--- src/rtl/pipe_stage_reg.sv ---
// Pipeline boundary register: valid/ready handshake with a 2-entry skid buffer and bubble-on-flush.
// Optional perf counters (stall_cnt, bubble_cnt) are built when PIPE_STAGE_PERF_EN is defined.
module pipe_stage_reg #(
  parameter int unsigned CTRL_W = 16,
  parameter int unsigned DATA_W = 160,
  parameter int unsigned CNT_W  = 32
) (
  input  logic              clk,
  input  logic              rst_n,
  input  logic              flush,
  input  logic              in_valid,
  output logic              in_ready,
  input  logic [CTRL_W-1:0] in_ctrl,
  input  logic [DATA_W-1:0] in_data,
  output logic              out_valid,
  input  logic              out_ready,
  output logic [CTRL_W-1:0] out_ctrl,
  output logic [DATA_W-1:0] out_data
`ifdef PIPE_STAGE_PERF_EN
  ,
  output logic [CNT_W-1:0]  stall_cnt,
  output logic [CNT_W-1:0]  bubble_cnt
`endif
);

  if (CTRL_W < 1 || DATA_W < 1 || CNT_W < 1) begin : g_bad_width
    $error("pipe_stage_reg: CTRL_W, DATA_W and CNT_W must all be at least 1");
  end

  logic              m_valid_q, m_valid_d;
  logic [CTRL_W-1:0] m_ctrl_q,  m_ctrl_d;
  logic [DATA_W-1:0] m_data_q,  m_data_d;
  logic              s_valid_q, s_valid_d;
  logic [CTRL_W-1:0] s_ctrl_q,  s_ctrl_d;
  logic [DATA_W-1:0] s_data_q,  s_data_d;
  logic              in_ready_q, in_ready_d;
  logic              in_fire, out_fire;

  assign in_fire  = in_valid && in_ready_q;
  assign out_fire = m_valid_q && out_ready;

  always_comb begin
    m_valid_d = m_valid_q;
    m_ctrl_d  = m_ctrl_q;
    m_data_d  = m_data_q;
    s_valid_d = s_valid_q;
    s_ctrl_d  = s_ctrl_q;
    s_data_d  = s_data_q;
    if (flush) begin
      // Data fields are left as-is; only the control fields are zeroed to form a bubble.
      m_valid_d = 1'b0;
      s_valid_d = 1'b0;
      m_ctrl_d  = '0;
      s_ctrl_d  = '0;
    end else if (s_valid_q) begin
      if (out_ready) begin
        m_valid_d = 1'b1;
        m_ctrl_d  = s_ctrl_q;
        m_data_d  = s_data_q;
        s_valid_d = 1'b0;
      end
    end else if (in_fire) begin
      if (!m_valid_q || out_ready) begin
        m_valid_d = 1'b1;
        m_ctrl_d  = in_ctrl;
        m_data_d  = in_data;
      end else begin
        s_valid_d = 1'b1;
        s_ctrl_d  = in_ctrl;
        s_data_d  = in_data;
      end
    end else if (out_fire) begin
      m_valid_d = 1'b0;
      m_ctrl_d  = '0;
    end
    // Ready is the registered complement of next skid occupancy, so out_ready never reaches in_ready combinationally.
    in_ready_d = !s_valid_d;
  end

  always_ff @(posedge clk or negedge rst_n) begin
    if (!rst_n) begin
      m_valid_q  <= 1'b0;
      m_ctrl_q   <= '0;
      m_data_q   <= '0;
      s_valid_q  <= 1'b0;
      s_ctrl_q   <= '0;
      s_data_q   <= '0;
      in_ready_q <= 1'b1;
    end else begin
      m_valid_q  <= m_valid_d;
      m_ctrl_q   <= m_ctrl_d;
      m_data_q   <= m_data_d;
      s_valid_q  <= s_valid_d;
      s_ctrl_q   <= s_ctrl_d;
      s_data_q   <= s_data_d;
      in_ready_q <= in_ready_d;
    end
  end

  assign in_ready  = in_ready_q;
  assign out_valid = m_valid_q;
  assign out_ctrl  = m_valid_q ? m_ctrl_q : '0;
  assign out_data  = m_data_q;

`ifdef PIPE_STAGE_PERF_EN
  logic [CNT_W-1:0] stall_cnt_q,  stall_cnt_d;
  logic [CNT_W-1:0] bubble_cnt_q, bubble_cnt_d;

  always_comb begin
    stall_cnt_d  = stall_cnt_q;
    bubble_cnt_d = bubble_cnt_q;
    if (m_valid_q && !out_ready) stall_cnt_d = stall_cnt_q + CNT_W'(1);
    if (!m_valid_q) bubble_cnt_d = bubble_cnt_q + CNT_W'(1);
  end

  always_ff @(posedge clk or negedge rst_n) begin
    if (!rst_n) begin
      stall_cnt_q  <= '0;
      bubble_cnt_q <= '0;
    end else begin
      stall_cnt_q  <= stall_cnt_d;
      bubble_cnt_q <= bubble_cnt_d;
    end
  end

  assign stall_cnt  = stall_cnt_q;
  assign bubble_cnt = bubble_cnt_q;
`endif

endmodule

--- config.mk ---
export PLATFORM = asap7
export DESIGN_NAME = pipe_stage_reg
export DESIGN_NICKNAME = d
export VERILOG_FILES = /design/src/rtl/pipe_stage_reg.sv
export SDC_FILE = /design/constraint.sdc
export NUM_CORES = 1
export LEC_CHECK = 0
export ABC_AREA = 1
export BUFFER_PORTS_ARGS = -buffer_cell BUFx2_ASAP7_75t_R
export CORE_MARGIN = 1
export CORE_UTILIZATION = 45
export CORNER = BC
export CTS_BUF_LIST = BUFx8_ASAP7_75t_R
export DETAILED_ROUTE_END_ITERATION = 8
export PLACE_DENSITY_LB_ADDON = 0.2
export SYNTH_ARGS = -nofsm -noshare
export SYNTH_HDL_FRONTEND = slang
export SYNTH_SLANG_ARGS = --single-unit
--- constraint.sdc ---
# times in ps, capacitances in fF
create_clock -name clk -period 280 [get_ports clk]
set_clock_uncertainty 20 [all_clocks]
set_input_delay 28 -clock clk [delete_from_list [all_inputs] [get_ports clk]]
set_output_delay 28 -clock clk [all_outputs]
set_load 1 [all_outputs]
==> summary.md, run 1 <==
| Metric | Value |
|---|---|
| Status | completed |
| Slew headroom | 0.240 |
| RSZ-0062 raised after global routing | no |
| Worst hold path class | in -> reg |
| Synth area leader | DFFASRHQNx1 |
| Yosys top cell area share | 0.499 |
| Total CTS buffers | 44 |
| Drt drc | 0 |
| Row count | 90 |
| MaxCap Viol Count | 0 |
| DRC marker count from the first detailed-route iteration | roughly 400 |
| Die footprint | 701 um^2 |
| Clk root buf | BUFx8 |
| Drt pass-1 iters | 5 |
| # IOs | between 300 and 400 |
| Worst Max-Slew Pin Slew | 243 ps |
| # nets final | between 3000 and 4000 |
| CTS tree | built |
| Critical path launch point type | register |
| Final Cycle Share | 0.912 |
| Worst Path Required | around 320 ps |
| Final Hold Viols | 0 |
| Placed instance area | 311 um^2 |
| GR Util All Layers | 0.104 |
| Initial Utilization | 0.455 |
| Post-synthesis sequential area ratio | 0.499 |
| Share of cells above drive strength 1 | 0.455 |
| Post-DRT Antenna Nets | 0 |
| PD cells | 17500 mW/mm^2 |
| CTS Hold Buffers Added | around 540 |
| Max stage delay on crit path | slightly above 60 ps |
| Tmin final | 255 ps |
| Vias in the first global route | around 20000 |
| Most numerous cell in the Yosys netlist | DFFASRHQNx1 |
| Post-CTS setup buffer count | 0 |
| Total gr overflow | 0 |
| Final Cell Area | roughly 370 um^2 |
| Synth Flop Type | DFFASRHQNx1 |
| Max-slew violation count | 0 |
| Vias after detailed routing | approximately 21000 |
| Fillcell total | 2882 |
| H-tree depth | 2 |
| Cell leakage power | around 190 nW |
| Peak supply drop | ~4.7 mV |
| Distinct cells, synth | 22 |
| P&R area growth vs syn | 38.4% |
| Fraction of registers with async set/reset | 1.00 |
| Post-DP HPWL | slightly above 4000 um |
| Overall routed net length | 6320 um |
| Max FO, Critical Path | 52 |
| Clk buf depth | 3 |
| Pre-CTS setup slack | between 40 and 50 ps |
| Placed insts | roughly 2600 |
| Vias per cell | around 6.3 |
| Critical Path Sink Type | register |
| Crit-path cells | BUFx3 > BUFx6f > NOR2x1 > AO21x1 > NAND2x2 > OAI21x1 |
| Non-filler instance count after layout | 3407 |
| Clock Latency Late Sink | between 60 and 70 ps |
| Die span in y | 26.5 um |
| Commonest cells post-synth | 355 x DFFASRHQNx1, 258 x NAND2x1, 212 x INVx1 |
| Largest net degree at the start of global routing | 82 |
| Area contributors post-synth | DFFASRHQNx1 50%, OAI21x1 8.5%, NAND2x1 8.4%, OA21x2 6.1%, NOR2x1 5.8% |
| Core Area | 593 um^2 |
| Worst setup margin | between 20 and 25 ps |
| Post-synthesis cell count | approximately 1800 |
| DR WL/cell | 1.86 um |
| Slowest-stage cell, CP | DFFASRHQNx1 |
| Final core utilization | 0.629 |
| Setup total negative slack | 0 ps |
| Antenna Cells | 0 |
| RePlAce Congestion | approximately 0.56 |
| Post-Synthesis Cell Area | about 270 um^2 |
| I/O Buffers | 358 |
| Sinks on Clock Net | approximately 360 |
| CTS clk-pin slew, worst paths | approximately 12 ps |
| DIE WIDTH | roughly 26 um |
| Number of synthesis warnings | 1 |
| Post-synthesis register bit count | about 360 |
| WP data arrival | around 290 ps |
| Fmax | between 3000 and 4000 MHz |
| Syn_area_per_cell | about 0.15 um^2 |
| Critical path class | reg -> reg |
| Global-route wire length before repair | 9760 um |
| Final setup fails | 0 |
## report_power, final
part | internal [mW] | switching, mW | total, mW | leakage, nW
sequential | 2.41 | 0.448 | 2.86 | 42.0
combinational | 1.22 | 0.915 | 2.13 | 137
clock | 0.876 | 0.681 | 1.56 | 8.46
total | 4.51 | 2.04 | 6.55 | 187
## cells by family after synthesis
family                 after synthesis  synth area share
buffers and inverters              337            0.0832
AO/OA/AOI/OAI                      534             0.207
other                                1          0.000162
flip-flops                         355             0.499
AND/OR/NAND/NOR                    563             0.211
## flip-flops by register name, indices dropped and copies added (netlist names)
name       count
out_data     160
s_valid_q      1
s_ctrl_q      16
out_valid      1
s_data_q     160
in_ready       1
m_ctrl_q      16
## worst paths after layout
path / start / end / slack [ps] / cells past startpoint
worst max-delay path: s_valid_q / out_data[75] / 25 / 6
worst min-delay path: in_ctrl[1] / m_ctrl_q[1] / 2 / 7
worst max register to register: s_valid_q / out_data[75] / 25 / 6
worst min register to register: out_data[89] / out_data[89] / 18 / 1
max in group asynchronous: rst_n / s_data_q[159] / 153 / 5
min in group asynchronous: rst_n / out_data[38] / 6 / 5
## metal layers
metal | vias up | global-route usage | wire (um)
M2 | 11700 | 0.236 | 2210
M7 | - | 0 | 0
M5 | 0 | 0.0268 | 272
M3 | 1211 | 0.219 | 3230
M6 | 0 | 0 | 0
M4 | 286 | 0.0268 | 607
M1 | 8097 | - | -
## area by class of cell
| type | count | area, um^2 | area share |
|---|---|---|---|
| clock inverter | 11 | 0.539 | 0.00145 |
| multi-input combinational | 1097 | 113 | 0.302 |
| tie | 355 | 15.5 | 0.0416 |
| tap | 180 | 5.25 | 0.0141 |
| timing repair buffer | 1138 | 85.6 | 0.229 |
| clock buffer | 54 | 9.45 | 0.0253 |
| sequential | 355 | 135 | 0.360 |
| inverter | 217 | 9.62 | 0.0258 |
## placed cells by master, fill, tap and decap left out
| cell type | count |
|---|---|
| BUFx2 | 1071 |
| DFFASRHQNx1 | 355 |
| TIEHIx1 | 355 |
| NAND2x1 | 258 |
| INVx1 | 220 |
| OAI21x1 | 196 |
| NOR2x1 | 179 |
| AO21x1 | 161 |
| OA21x2 | 160 |
| NAND2x2 | 104 |
| BUFx8 | 56 |
| BUFx3 | 39 |
| BUFx6f | 26 |
| NAND3x1 | 16 |
| OAI22x1 | 16 |
| INVx2 | 5 |
| NOR2x2 | 4 |
| INVx4 | 2 |
| NOR3x1 | 1 |
| AOI21x1 | 1 |
| NAND3x2 | 1 |
| INVx3 | 1 |
## per-stage QoR
stage | total power [mW] | hold slack (ps)
3_3_place_gp | 4.51 | 12.8
6_report | 6.55 | 2.23
3_5_place_dp | 4.53 | 10.5
5_1_grt | 6.76 | 0.949
2_1_floorplan | 4.06 | -17.8
4_1_cts | 6.48 | -42.4
## worst max-delay path, delay by kind of cell, from the launching register on
family                 cells  cell delay (ps)
buffers and inverters      2               80
DFF                        1               61
AOI/OAI and AO/OA          2               32
and+or+nand+nor            2               31
(Power assumes the default switching activity.)
==> run 2: changes to the inputs <==
--- a/config.mk
+++ b/config.mk
@@ -12,6 +12,7 @@
 export CORNER = BC
 export CTS_BUF_LIST = BUFx8_ASAP7_75t_R
 export DETAILED_ROUTE_END_ITERATION = 8
+export MAX_ROUTING_LAYER = M5
 export PLACE_DENSITY_LB_ADDON = 0.2
 export SYNTH_ARGS = -nofsm -noshare
 export SYNTH_HDL_FRONTEND = slang
==> summary.md, run 2 (synthesized netlist as in run 1, its figures left out) <==
| Metric | Value |
|---|---|
| Slew headroom | 0.385 (+0.144) |
| Fmax | 3980 MHz (+1.6%) |
| DIE WIDTH | 26.5 um (unchanged) |
| CTS clk-pin slew, worst paths | 11 ps (about the same) |
| Worst Max-Slew Pin Slew | 197 ps (-46.2 ps) |
| PD cells | 17500 mW/mm^2 (about the same) |
| DRC marker count from the first detailed-route iteration | 407 (+2.8%) |
| RePlAce Congestion | 0.617 (+11%) |
| CP startpoint | s_valid_q |
| Max stage delay on crit path | 62 ps (about the same) |
| Most frequent cells in the layout | 1073 x BUFx2, 355 x DFFASRHQNx1, 355 x TIEHIx1 |
| Final Hold Viols | 0 (unchanged) |
| Critical path launch point type | register |
| Vias in the first global route | 19800 (-0.66%) |
| Setup total negative slack | 0 ps (unchanged) |
| Die span in y | 26.5 um (unchanged) |
| Worst Path Required | 309 ps (-8 ps) |
| Tmin final | 251 ps (-4.03 ps) |
| Final core utilization | 0.631 (+0.00177) |
| Crit-path cells | NAND2x2 > NOR2x2 > NAND2x2 > BUFx3 > BUFx3 > OA21x2 > BUFx2 |
| Vias per cell | 6.22 (-0.51%) |
| Post-DRT Antenna Nets | 0 (unchanged) |
| Status | completed |
| Share of cells above drive strength 1 | 0.455 (about the same) |
| Core Area | 593 um^2 (unchanged) |
| Most common cell after layout, fill and taps aside | BUFx2 |
| Slowest-stage cell, CP | DFFASRHQNx1 |
| Cell leakage power | 188 nW (+0.32%) |
| MaxCap Viol Count | 0 (unchanged) |
| Vias after detailed routing | 21300 (-0.070%) |
| Die footprint | 701 um^2 (unchanged) |
| Largest net degree at the start of global routing | 81 (-1.2%) |
| Clock Latency Late Sink | 65 ps (about the same) |
| Placed instance area | 312 um^2 (+0.17%) |
| Drt pass-1 iters | 4 (-1) |
| DR WL/cell | 1.84 um (-0.97%) |
| Post-DP HPWL | 4070 um (-0.67%) |
| R2r worst-path depth | 7 (+1) |
| Post-CTS setup buffer count | 0 (unchanged) |
| RSZ-0062 raised after global routing | no |
| Initial Utilization | 0.455 (unchanged) |
| Total gr overflow | 0 (unchanged) |
| Row count | 90 (unchanged) |
| P&R area growth vs syn | 38.8% |
| Max FO, Critical Path | 27 (-48%) |
| Total design power | 6.56 mW (+0.23%) |
| Final Cell Area | 374 um^2 (+0.28%) |
| Peak supply drop | 5.22 mV (+10%) |
| # nets final | 3394 (+0.15%) |
| Worst hold start | in_ctrl[0] |
| Critical Path Sink Type | register |
| Overall routed net length | 6290 um (-0.54%) |
| Max-slew violation count | 0 (unchanged) |
| H-tree depth | 2 (unchanged) |
| I/O Buffers | 358 (unchanged) |
| WP data arrival | 280 ps (-12 ps) |
| Clk root buf | BUFx8 |
| Antenna Cells | 0 (unchanged) |
| WHS Path Cells | 7 (unchanged) |
| Clk buf depth | 3 (unchanged) |
| Critical path class | reg -> reg |
| Worst hold path class | in -> reg |
| CTS tree | built |
| Final setup fails | 0 (unchanged) |
| Total CTS buffers | 43 (-2.3%) |
| GR Util All Layers | 0.135 (+0.0312) |
| Sinks on Clock Net | 355 (unchanged) |
| Global-route wire length before repair | 9790 um (+0.29%) |
| Drt drc | 0 (unchanged) |
| Worst r2r src | s_valid_q |
| Final Cycle Share | 0.898 (-0.0144) |
| # IOs | 359 (unchanged) |
==> run 2: changes by cell type in the layout (fill, tap and decap cells not counted), moves of 2 or more <==
cell / previous run / this run
BUFx2: 1071 / 1073
BUFx3: 39 / 45
BUFx6f: 26 / 23
INVx1: 220 / 229
==> run 2: routing by layer <==
layer / global-route usage / vias to the layer above / wire [um]
M3: 0.217 / 1152 / 3240
M5: 0.0293 / 0 / 276
M4: 0.0232 / 282 / 539
M1: - / 8117 / -
M7: - / - / 0
M6: - / 0 / 0
M2: 0.239 / 11700 / 2230
==> run 2: worst max-delay path: cells and delay by family, from the launching register on <==
kind	cells	cell delay, ps
buffers and inverters	3	70
AO/OA/AOI/OAI	1	26
flip-flops	1	62
AND/OR/NAND/NOR	3	43
==> run 2: area by class of cell <==
| type | count | area, um^2 |
|---|---|---|
| clock buffers | 54 | 9.45 |
| clock inverters | 20 | 0.919 |
| fillers | 2871 | 219 |
| inverters | 217 | 9.62 |
| multi-input cells | 1097 | 113 |
| flip-flops and latches | 355 | 135 |
| well taps | 180 | 5.25 |
| tie cells | 355 | 15.5 |
| repair buffers | 1144 | 86.3 |
==> run 2: through the flow <==
stage | cells | hold slack, ps | setup slack, ps
final | 3422 | 2.85 | 28.6
after CTS | 3249 | -42.0 | 33.8
after global placement | 2631 | 17.2 | 46.0
after floorplan | 2144 | -17.8 | 77.1
after global routing | 3422 | 0.0379 | 21.6
after detailed placement | 2631 | 17.6 | 42.9
==> run 2: where the power goes <==
group | internal, mW | switching, mW
clock network | 0.883 | 0.690
registers | 2.41 | 0.447
logic | 1.22 | 0.913
total | 4.51 | 2.05
==> run 2: what timing repair did <==
| item | 4_1_cts | 5_1_grt |
|---|---|---|
| hold buffers | 544 | 173 |
| setup endpoints to repair | 0 | 0 |
| hold endpoints to repair | 496 | 328 |
==> run 2: path summary, 6_finish.rpt <==
kind	slack (ps)	endpoint
worst min register to register	18	out_data[41]
worst max-delay path	29	s_data_q[42]
max in group asynchronous	157	out_data[149]
worst max register to register	29	s_data_q[42]
min in group asynchronous	15	out_data[9]
worst min-delay path	3	m_ctrl_q[0]
